[config.mk]
export PLATFORM = ihp-sg13g2
export DESIGN_NAME = sum_accumulator
export DESIGN_NICKNAME = d
export VERILOG_FILES = /design/src/rtl/sum_accumulator.sv
export SDC_FILE = /design/constraint.sdc
export NUM_CORES = 1
export LEC_CHECK = 0
export BUFFER_PORTS_ARGS = -buffer_cell sg13g2_buf_2
export CAP_MARGIN = 10
export CORE_MARGIN = 18
export CORE_UTILIZATION = 55
export CTS_BUF_LIST = sg13g2_buf_8
export CTS_CLUSTER_DIAMETER = 30
export CTS_CLUSTER_SIZE = 5
export DETAILED_ROUTE_END_ITERATION = 8
export HOLD_SLACK_MARGIN = 0.08
export PLACE_DENSITY = 0.86
export SYNTH_ARGS = -nofsm -noshare
export SYNTH_HDL_FRONTEND = slang
export SYNTH_SLANG_ARGS = --single-unit
[constraint.sdc]
create_clock -name clk -period 3.9 [get_ports clk]
set_input_delay 0.585 -clock clk [delete_from_list [all_inputs] [get_ports clk]]
set_output_delay 0.585 -clock clk [all_outputs]
set_load 0.02 [all_outputs]
[src/rtl/sum_accumulator.sv]
// sum_accumulator: groups consecutive sum beats from the upstream adder into
// totals and buffers completed groups in a small ready/valid output FIFO.
module sum_accumulator #(
  parameter int unsigned DEPTH = 4
) (
  input  logic                     clk,
  input  logic                     rst_n,
  input  logic                     in_valid,
  input  logic [8:0]               in_sum,
  input  logic [3:0]               cfg_len,
  input  logic                     flush,
  output logic                     out_valid,
  input  logic                     out_ready,
  output logic [12:0]              out_total,
  output logic [4:0]               out_count,
  output logic [$clog2(DEPTH):0]   level,
  output logic [7:0]               drop_cnt,
  output logic                     overflow
);

  localparam int unsigned AW = $clog2(DEPTH);
  localparam int unsigned LW = AW + 1;

  typedef enum logic [0:0] {StIdle, StAccum} state_e;

  state_e      state_q, state_d;
  logic [4:0]  len_q, len_d;
  logic [12:0] acc_q, acc_d;
  logic [4:0]  cnt_q, cnt_d;

  logic        push;
  logic [12:0] push_total;
  logic [4:0]  push_count;
  logic [4:0]  new_len;
  logic [12:0] acc_sum;
  logic [4:0]  cnt_inc;

  logic [12:0]   total_q [DEPTH];
  logic [4:0]    count_q [DEPTH];
  logic [AW-1:0] wr_ptr_q, rd_ptr_q;
  logic [LW-1:0] level_q;
  logic [7:0]    drop_cnt_q;
  logic          overflow_q;

  logic full, pop, push_ok, drop;

  // Group builder next-state: decides when a group completes and what it carries.
  always_comb begin
    state_d    = state_q;
    len_d      = len_q;
    acc_d      = acc_q;
    cnt_d      = cnt_q;
    push       = 1'b0;
    push_total = '0;
    push_count = '0;
    new_len    = (cfg_len == 4'd0) ? 5'd16 : {1'b0, cfg_len};
    acc_sum    = acc_q + {4'b0000, in_sum};
    cnt_inc    = cnt_q + 5'd1;
    unique case (state_q)
      StIdle: begin
        if (in_valid) begin
          len_d = new_len;
          // A one-beat group (length 1 or flushed on arrival) never opens ACCUM.
          if (new_len == 5'd1 || flush) begin
            push       = 1'b1;
            push_total = {4'b0000, in_sum};
            push_count = 5'd1;
          end else begin
            state_d = StAccum;
            acc_d   = {4'b0000, in_sum};
            cnt_d   = 5'd1;
          end
        end
      end
      StAccum: begin
        if (in_valid && (cnt_inc == len_q || flush)) begin
          push       = 1'b1;
          push_total = acc_sum;
          push_count = cnt_inc;
          state_d    = StIdle;
          acc_d      = '0;
          cnt_d      = '0;
        end else if (in_valid) begin
          acc_d = acc_sum;
          cnt_d = cnt_inc;
        end else if (flush) begin
          push       = 1'b1;
          push_total = acc_q;
          push_count = cnt_q;
          state_d    = StIdle;
          acc_d      = '0;
          cnt_d      = '0;
        end
      end
      default: state_d = StIdle;
    endcase
  end

  // Group builder state registers.
  always_ff @(posedge clk or negedge rst_n) begin
    if (!rst_n) begin
      state_q <= StIdle;
      len_q   <= '0;
      acc_q   <= '0;
      cnt_q   <= '0;
    end else begin
      state_q <= state_d;
      len_q   <= len_d;
      acc_q   <= acc_d;
      cnt_q   <= cnt_d;
    end
  end

  // FIFO handshake decode; a pop frees the slot a same-cycle push needs when full.
  always_comb begin
    full    = (level_q == LW'(DEPTH));
    pop     = (level_q != '0) && out_ready;
    push_ok = push && (!full || pop);
    drop    = push && full && !pop;
  end

  // FIFO storage, pointers, occupancy and drop statistics.
  always_ff @(posedge clk or negedge rst_n) begin
    if (!rst_n) begin
      for (int i = 0; i < DEPTH; i++) begin
        total_q[i] <= '0;
        count_q[i] <= '0;
      end
      wr_ptr_q   <= '0;
      rd_ptr_q   <= '0;
      level_q    <= '0;
      drop_cnt_q <= '0;
      overflow_q <= 1'b0;
    end else begin
      if (push_ok) begin
        total_q[wr_ptr_q] <= push_total;
        count_q[wr_ptr_q] <= push_count;
        wr_ptr_q          <= wr_ptr_q + AW'(1);
      end
      if (pop) begin
        rd_ptr_q <= rd_ptr_q + AW'(1);
      end
      if (push_ok && !pop) begin
        level_q <= level_q + LW'(1);
      end else if (pop && !push_ok) begin
        level_q <= level_q - LW'(1);
      end
      if (drop) begin
        overflow_q <= 1'b1;
        if (drop_cnt_q != 8'hff) begin
          drop_cnt_q <= drop_cnt_q + 8'd1;
        end
      end
    end
  end

  // Head of FIFO and status outputs.
  always_comb begin
    out_valid = (level_q != '0);
    out_total = total_q[rd_ptr_q];
    out_count = count_q[rd_ptr_q];
    level     = level_q;
    drop_cnt  = drop_cnt_q;
    overflow  = overflow_q;
  end

endmodule

==> metrics, run 1 <==
run status finished, violations left; failing checks fanout limit; via count 5459; total half-perimeter wirelength after legalization and detailed placement 17.4 mm; tightest slew margin relative to the limit 0.791; number of placement rows 38; antenna-violating nets left 0; PortBufs 48; worst setup skew after layout 0.00661 ns; count of yosys warnings during synthesis 1; Synth Area per Inst 17.2 um2; Diodes inserted 0; synthesized net count 715; overall die width 184 um; most common cell type on the critical path sg13g2_nor2_1; post-CTS clock slew at the launch and capture registers of the worst setup and hold paths 0.03 ns; number of top-level design ports 49; most common cell after layout, fill and taps aside sg13g2_dfrbpq_1; Max Cap Viol 0; Starting Density 0.568; Metal2 wire length 11.6 mm; number of H-tree branching levels 4; setup repair after global routing missed its margin false; clock root buffer master sg13g2_buf_8; area post-placement 12200 um2; CTS resizes 0; antenna violations before repair 0; all-layer global routing usage 0.0907; number of iterations in the first detailed-routing pass 5; Syn Inst Count 697; area of the die 33800 um2; final cycle utilization of the critical path 0.643; grt Metal2 use 0.235; Detail Route Metal3 WL 9.72 mm; share of layout cells above drive strength 1 0.105; Leak Pwr 609 nW; maximum operating frequency 399 MHz; crit path capture type register; final hold violations 0; family with the most delay on the worst path simple AND/OR/NAND/NOR gates; Worst Hold Class reg2reg; global-route congestion overflow total 0; max-slew violation count 0; core region area 21200 um2; actual transition at the worst max-transition pin 0.525 ns; final-stage net count 770; VDD IR-drop max 2.88 mV; final critical path time including I/O delays and setup 2.51 ns; crit path launch type primary input; master of the slowest instance on the critical path sg13g2_nor2b_1; wire per inst 30.1 um; power density over cell area 292 nW/um2; highest-utilization routing layer at the global route stage Metal2; worst endpoint data arrival time 2.62 ns; maximum number of pins on one net before global-route repair 17; setup tns final 0 ns; vertical die dimension 184 um; Metal4 routed WL 1.18 mm; cell-by-cell trace of the critical path buf_2 > inv_2 > nor2_1 > nor2b_1 > a21oi_1 > and2_1 > nor2_1 > buf_1 > mux2_1; maximum net fanout on the critical path 8; Metal4 GRT Util 0.00293; CTS tree built; Pwr Total 3.67 mW; Distinct cells, synth 36; last weighted congestion value of the routability-driven placer 0.498; Num CTS Buffers 17; clock latency of the later-clocked register in the worst-skew pair 0.23 ns; via count of the first global-routing pass 5372; tap cells 0; Area Growth Syn to Fin 4.82%; Metal3 GRT Util 0.136; critical path buffer and inverter count 3; setup fix buffers added after clock tree synthesis 0; number of DRC violations after detailed routing 0; slowest stage delay, CP 0.40 ns; commonest non-fill, non-tap cells in the layout 112 x sg13g2_dfrbpq_1, 78 x sg13g2_o21ai_1, 71 x sg13g2_nand2_1; max-fanout violation count 1; starting DRC count in detailed routing 591; final-report setup violation count 0; crit path kind in2reg; overall routed net length 22.5 mm; Clock Tree Buf Depth 2; first-pass GRT wire length 35.9 mm; synthesis-stage register bit count 112; post-synthesis instance area 12000 um2; number of sinks on the clock net 112; Post-Layout Inst Area 12600 um2; worst endpoint required time 4.01 ns; number of buffers inserted by hold repair at cts 0; fraction of the yosys area taken by sequential cells 0.457; detail-routed via count per cell 7.28
## kinds of logic (layout without fill, tap and decap cells)
kind of cell	Yosys count	after routing	synth area share
xor+xnor	29	29	0.0350
simple gates	227	227	0.167
mux	68	68	0.133
compound gates	168	168	0.142
buf+inv	93	146	0.0669
flops	112	112	0.457
## cells in the mapped netlist
cell type,count,area (um2)
sg13g2_a21oi_1,39,354
sg13g2_nand2b_1,9,81.6
sg13g2_or4_1,6,87.1
sg13g2_and4_1,2,29.0
sg13g2_buf_4,4,58.1
sg13g2_nor4_1,10,109
sg13g2_nor2_1,42,305
sg13g2_nor3_1,14,127
sg13g2_nor2_2,1,10.9
sg13g2_nor4_2,1,21.8
sg13g2_nor2b_1,9,81.6
sg13g2_and3_1,5,63.5
sg13g2_buf_2,15,136
sg13g2_and2_1,8,72.6
sg13g2_nand3b_1,8,102
sg13g2_a221oi_1,11,160
sg13g2_xnor2_1,22,319
sg13g2_inv_1,25,136
sg13g2_buf_8,7,165
sg13g2_or2_1,6,54.4
sg13g2_o21ai_1,78,708
sg13g2_nand4_1,9,98.0
sg13g2_mux2_1,50,907
sg13g2_mux4_1,18,686
sg13g2_buf_1,39,283
sg13g2_or3_1,1,12.7
sg13g2_nand2_1,71,515
sg13g2_inv_4,1,10.9
sg13g2_a21o_1,18,229
sg13g2_nand3_1,20,181
sg13g2_dfrbpq_1,112,5490
sg13g2_nand2_2,5,54.4
sg13g2_a21oi_2,4,58.1
sg13g2_xor2_1,7,102
sg13g2_a22oi_1,18,195
sg13g2_inv_2,2,14.5
## sequential cells by signal, summed over array words and instances (netlist names)
| register | flops |
|---|---|
| wr_ptr_q | 2 |
| level | 3 |
| drop_cnt | 8 |
| state_q | 1 |
| acc_q | 13 |
| rd_ptr_q | 2 |
| cnt_q | 5 |
| count_q | 20 |
| len_q | 5 |
| total_q | 52 |
| overflow | 1 |
## final cells by class
class | count | area (um2)
Sequential cell | 112 | 5490
Fill cell | 1063 | 8570
Multi-Input combinational cell | 492 | 5720
Timing Repair Buffer | 101 | 820
Clock buffer | 17 | 401
Inverter | 28 | 161
## per-stage QoR
| step | setup WS, ns | hold WS [ns] | cells | utilization |
|---|---|---|---|---|
| after floorplan | 1.85 | 0.262 | 697 | - |
| after global placement | 1.31 | 0.271 | 733 | 0.576 |
| after detailed placement | 1.19 | 0.276 | 733 | 0.576 |
| after CTS | 1.44 | 0.285 | 750 | 0.595 |
| after global routing | 1.26 | 0.297 | 750 | 0.595 |
| final | 1.39 | 0.279 | 750 | 0.595 |
## metal layers
metal / share of wire / up-vias
Metal2: 0.52 / 2567
Metal3: 0.43 / 217
Metal5: 0.00071 / -
Metal1: - / 2673
Metal4: 0.052 / 2
## tightest hold or removal path: cells and delay by family, from the launching register on
family / cells / cell delay, ns
AOI/OAI and AO/OA: 1 / 0.04
DFF: 1 / 0.17
and+or+nand+nor: 1 / 0.03
## report_power, final
group          total (mW)  switching [mW]  internal, mW
clock               0.582           0.263         0.318
combinational        1.01           0.487         0.528
sequential           2.07           0.148          1.93
## path summary, 6_finish.rpt
check | start | to | slack, ns | cells past startpoint
max reg2reg | cnt_q[0] | total_q[48] | 1.46 | 10
min in group asynchronous | rst_n | wr_ptr_q[1] | 0.59 | 1
min reg2reg | total_q[4] | total_q[4] | 0.28 | 2
max in group asynchronous | rst_n | total_q[2] | 2.38 | 5
min | total_q[4] | total_q[4] | 0.28 | 2
max | in_valid | total_q[18] | 1.39 | 9
Power figures use the tool's default switching activity.
==> run 2: changes to the inputs <==
--- a/config.mk
+++ b/config.mk
@@ -14,7 +14,7 @@
 export CTS_CLUSTER_SIZE = 5
 export DETAILED_ROUTE_END_ITERATION = 8
 export HOLD_SLACK_MARGIN = 0.08
-export PLACE_DENSITY = 0.86
+export PLACE_DENSITY = 0.9
 export SYNTH_ARGS = -nofsm -noshare
 export SYNTH_HDL_FRONTEND = slang
 export SYNTH_SLANG_ARGS = --single-unit
==> constraint.sdc (replaced) <==
create_clock -name clk -period 2.15 [get_ports clk]
set_input_delay 0.3225 -clock clk [delete_from_list [all_inputs] [get_ports clk]]
set_output_delay 0.3225 -clock clk [all_outputs]
set_load 0.02 [all_outputs]
==> metrics, run 2 (same netlist as run 1, synthesis figures left out) <==
starting DRC count in detailed routing 519; commonest non-fill, non-tap cells in the layout 112 x sg13g2_dfrbpq_1, 78 x sg13g2_o21ai_1, 71 x sg13g2_nand2_1; power density over cell area 526 nW/um2; final critical path time including I/O delays and setup 2.09 ns; number of H-tree branching levels 4; post-CTS clock slew at the launch and capture registers of the worst setup and hold paths 0.03 ns; setup fix buffers added after clock tree synthesis 0; wire per inst 30.1 um; last weighted congestion value of the routability-driven placer 0.494; vertical die dimension 184 um; Detail Route Metal3 WL 9.71 mm; antenna-violating nets left 0; worst endpoint required time 2.25 ns; first-pass GRT wire length 37.4 mm; detail-routed via count per cell 7.33; Top Layer Used Metal5; maximum operating frequency 477 MHz; antenna violations before repair 0; core region area 21200 um2; total half-perimeter wirelength after legalization and detailed placement 18.0 mm; tightest slew margin relative to the limit 0.834; max-fanout violation count 1; run status finished, violations left; most common cell after layout, fill and taps aside sg13g2_dfrbpq_1; Diodes inserted 0; PortBufs 48; global-route congestion overflow total 0; Metal4 routed WL 1.48 mm; registers with the most flip-flops total_q: 52 flops, count_q: 20 flops, acc_q: 13 flops; CTS tree built; maximum number of pins on one net before global-route repair 17; number of top-level design ports 49; master of the slowest instance on the critical path sg13g2_a221oi_1; Starting Density 0.568; CTS resizes 0; Worst Hold Class reg2reg; VDD IR-drop max 6.48 mV; worst endpoint data arrival time 2.19 ns; via count of the first global-routing pass 5534; all-layer global routing usage 0.0939; number of placement rows 38; final-report setup violation count 0; crit path kind reg2reg; number of iterations in the first detailed-routing pass 5; crit path launch type register; top register by number of flip-flops total_q; number of DRC violations after detailed routing 0; number of sinks on the clock net 112; Clock Tree Buf Depth 2; final-stage net count 795; Worst Hold Margin 0.288 ns; register-to-register setup slack 0.06 ns; overall routed net length 23.4 mm; overall die width 184 um; final cycle utilization of the critical path 0.974; area of the die 33800 um2; final hold violations 0; Area Growth Syn to Fin 6.57%; Leak Pwr 601 nW; cell-by-cell trace of the critical path buf_1 > inv_1 > and4_1 > a221oi_1 > nor3_1 > o21ai_1 > buf_1 > buf_1 > nor2_1 > a22oi_1 > a21oi_1; Max Cap Viol 0; slowest stage delay, CP 0.27 ns; tap cells 0; number of buffers inserted by hold repair at cts 0; failing checks fanout limit; fill cell total of the finished layout 1047; worst setup skew after layout 0.00977 ns; via count 5679; max-slew violation count 0; share of layout cells above drive strength 1 0.112; most common cell type on the critical path sg13g2_buf_1; Num CTS Buffers 17; maximum net fanout on the critical path 8; setup tns final 0 ns; clock root buffer master sg13g2_buf_8; Metal2 wire length 12.2 mm; actual transition at the worst max-transition pin 0.415 ns; max FFs per register 52; crit path capture type register; clock latency of the later-clocked register in the worst-skew pair 0.23 ns
## run 2: path summary, 6_finish.rpt
| kind | from | end | cells past startpoint |
|---|---|---|---|
| worst max-delay path | cnt_q[0] | total_q[37] | 11 |
| max in group asynchronous | rst_n | total_q[27] | 4 |
| worst min register to register | count_q[14] | count_q[14] | 2 |
| worst min-delay path | count_q[14] | count_q[14] | 2 |
| worst max register to register | cnt_q[0] | total_q[37] | 11 |
| min in group asynchronous | rst_n | total_q[4] | 1 |
## run 2: metrics by stage
| stage | utilization | instance area [um2] | cells | total power [mW] | setup slack [ns] |
|---|---|---|---|---|---|
| after floorplan | - | 12000 | 697 | 5.18 | 0.360 |
| after global placement | 0.583 | 12300 | 751 | 5.57 | 0.124 |
| after detailed placement | 0.583 | 12300 | 751 | 5.67 | 0.0235 |
| after CTS | 0.602 | 12700 | 768 | 6.73 | 0.113 |
| after global routing | 0.605 | 12800 | 775 | 7.00 | -0.0489 |
| final | 0.605 | 12800 | 775 | 6.73 | 0.0551 |
## run 2: layer usage
metal | GRT usage | vias up
Metal3 | 0.137 | 290
Metal5 | 0 | -
Metal4 | 0.00333 | 2
Metal2 | 0.249 | 2660
Metal1 | - | 2727
## run 2: power breakdown
group | internal, mW | total (mW) | switching [mW]
Clock | 0.577 | 1.06 | 0.486
Combinational | 0.984 | 1.93 | 0.948
Sequential | 3.50 | 3.74 | 0.241
Total | 5.06 | 6.73 | 1.68
## run 2: critical path, delay by kind of cell, from the launching register on
family                 cells  cell delay (ns)
AOI/OAI and AO/OA          4             0.71
buffers and inverters      4             0.67
and+or+nand+nor            3             0.34
DFF                        1             0.24
## run 2: area by class of cell
class	count	area [um2]	area share
Timing Repair Buffer	126	1030	0.0805
Multi-Input combinational cell	492	5720	0.447
Inverter	28	161	0.0126
Sequential cell	112	5490	0.429
Clock buffer	17	401	0.0313
==> run 3: changes to the inputs <==
--- a/config.mk
+++ b/config.mk
@@ -7,14 +7,15 @@
 export LEC_CHECK = 0
 export BUFFER_PORTS_ARGS = -buffer_cell sg13g2_buf_2
 export CAP_MARGIN = 10
-export CORE_MARGIN = 18
-export CORE_UTILIZATION = 55
+export CORE_MARGIN = 17
+export CORE_UTILIZATION = 30
 export CTS_BUF_LIST = sg13g2_buf_8
 export CTS_CLUSTER_DIAMETER = 30
 export CTS_CLUSTER_SIZE = 5
 export DETAILED_ROUTE_END_ITERATION = 8
 export HOLD_SLACK_MARGIN = 0.08
-export PLACE_DENSITY = 0.9
+export PLACE_DENSITY = 0.58
+export REMOVE_ABC_BUFFERS = 1
 export SYNTH_ARGS = -nofsm -noshare
 export SYNTH_HDL_FRONTEND = slang
 export SYNTH_SLANG_ARGS = --single-unit
==> metrics, run 3 (same netlist as run 1, synthesis figures left out) <==
setup fix buffers added after clock tree synthesis 0; total half-perimeter wirelength after legalization and detailed placement 18.1 mm; Leak Pwr 1710 nW; post-CTS clock slew at the launch and capture registers of the worst setup and hold paths 0.04 ns; part of the total power dissipated in the clock network 0.162; post-place setup slack 0.0384 ns; Metal4 GRT Util 0.000714; power density over cell area 525 nW/um2; max-fanout violation count 1; first-pass GRT wire length 36.8 mm; tightest slew margin relative to the limit 0.842; number of DRC violations after detailed routing 0; number of top-level design ports 49; overall die width 234 um; final critical path time including I/O delays and setup 1.98 ns; crit path launch type register; CTS tree built; all-layer global routing usage 0.0582; Net Sw Frac 0.247; failing checks fanout limit; end of the worst register-to-register path total_q[15]; max FFs per register 52; share of layout cells above drive strength 1 0.120; antenna-violating nets left 0; core region area 39200 um2; Max Cap Viol 0; Worst R2R Start cnt_q[2]; highest-utilization routing layer at the global route stage Metal2; number of H-tree branching levels 4; crit path capture type register; run status finished, violations left; fill cell total of the finished layout 2555; maximum net fanout on the critical path 8; register-to-register setup slack 0.17 ns; final-stage net count 793; maximum number of pins on one net before global-route repair 17; clock latency of the later-clocked register in the worst-skew pair 0.24 ns; Clock Tree Buf Depth 2; overall routed net length 23.5 mm; crit path kind reg2reg; grt Metal2 use 0.134; switching power summed over all nets 1.66 mW; setup repair after global routing missed its margin false; final cycle utilization of the critical path 0.919; area of the die 54800 um2; starting DRC count in detailed routing 287; registers with the most flip-flops total_q: 52 flops, count_q: 20 flops, acc_q: 13 flops; commonest non-fill, non-tap cells in the layout 112 x sg13g2_dfrbpq_1, 78 x sg13g2_o21ai_1, 71 x sg13g2_nand2_1; tap cells 0; total internal power 5.07 mW; hold path depth 2; clock root buffer master sg13g2_buf_8; PortBufs 48; global-route congestion overflow total 0; VDD IR-drop max 7.02 mV; maximum operating frequency 506 MHz; Diodes inserted 0; via count 5206; detail-routed via count per cell 6.73; antenna violations before repair 0; worst hold path endpoint len_q[1]; setup tns final 0 ns; final-report setup violation count 0; worst endpoint data arrival time 2.10 ns; number of sinks on the clock net 112; worst endpoint required time 2.27 ns; Starting Density 0.306; worst setup skew after layout 0.0111 ns; number of iterations in the first detailed-routing pass 4; vertical die dimension 234 um; via count of the first global-routing pass 5476; top register by number of flip-flops total_q; max-slew violation count 0; Area Growth Syn to Fin 6.89%; Num CTS Buffers 17; last weighted congestion value of the routability-driven placer 0.493; cells on worst reg2reg path 8; Metal3 GRT Util 0.102; most common cell after layout, fill and taps aside sg13g2_dfrbpq_1; wire per inst 30.5 um; logic gate share of total power 0.282; startpoint of the worst hold path cfg_len[1]; final worst setup slack 0.173 ns; sequential cell fraction of total power 0.555; number of placement rows 52; Worst Hold Class in2reg; final hold violations 0; actual transition at the worst max-transition pin 0.397 ns
## run 3: cell types whose count changed in the layout (fill, tap and decap cells not counted), sizes merged
cell / previous run / this run
buf: 143 / 141
## run 3: final cells by class
| cell class | count | area, um2 | area share |
|---|---|---|---|
| timing repair buffer | 124 | 1060 | 0.0822 |
| sequential | 112 | 5490 | 0.427 |
| multi-input combinational | 492 | 5740 | 0.447 |
| clock buffer | 17 | 401 | 0.0312 |
| inverter | 28 | 161 | 0.0126 |
## run 3: stage by stage
stage                     hold WS (ns)  area (um2)   util  power (mW)  std cells
after floorplan                  0.262       11400      -        5.07        632
after global placement           0.272       12400  0.317        5.69        756
after detailed placement         0.276       12400  0.317        5.70        756
after CTS                        0.269       12800  0.327        6.79        773
after global routing             0.263       12800  0.327        7.06        773
final                            0.282       12800  0.327        6.74        773
## run 3: critical path: stages (launching register included)
cell,delay [ns]
sg13g2_dfrbpq_1,0.26
sg13g2_and3_1,0.21
sg13g2_xnor2_1,0.11
sg13g2_a221oi_1,0.16
sg13g2_or4_1,0.30
sg13g2_and2_1,0.15
sg13g2_nor2_1,0.31
sg13g2_buf_8,0.18
sg13g2_mux2_1,0.17
## run 3: worst max-delay path by stage
stage,from,end
3_5_place_dp,in_sum[0],total_q[36]
5_1_grt,cnt_q[2],total_q[4]
6_report,cnt_q[2],total_q[15]
4_1_cts,cnt_q[2],count_q[16]
2_1_floorplan,in_valid,total_q[12]
3_3_place_gp,in_sum[0],total_q[36]
## run 3: power groups by stage
stage | Sequential [mW] | Clock (mW) | Combinational [mW]
floorplan | 3.80 | 0 | 1.27
global placement | 3.78 | 0 | 1.91
detailed placement | 3.78 | 0 | 1.92
CTS | 3.75 | 1.11 | 1.93
global route | 3.79 | 1.19 | 2.08
finish | 3.74 | 1.09 | 1.90
## run 3: repair_timing
| item | 4_1_cts | 5_1_grt |
|---|---|---|
| hold buffers | 0 | 0 |
| endpoints found under the setup margin | 0 | 21 |
| gates resized for setup | 0 | 3 |
## run 3: routing by layer
layer   up-vias  wire length (um)
Metal1     2712                 -
Metal2     2428             11700
Metal3       66             11500
Metal4        0               322
Metal5        -                 0
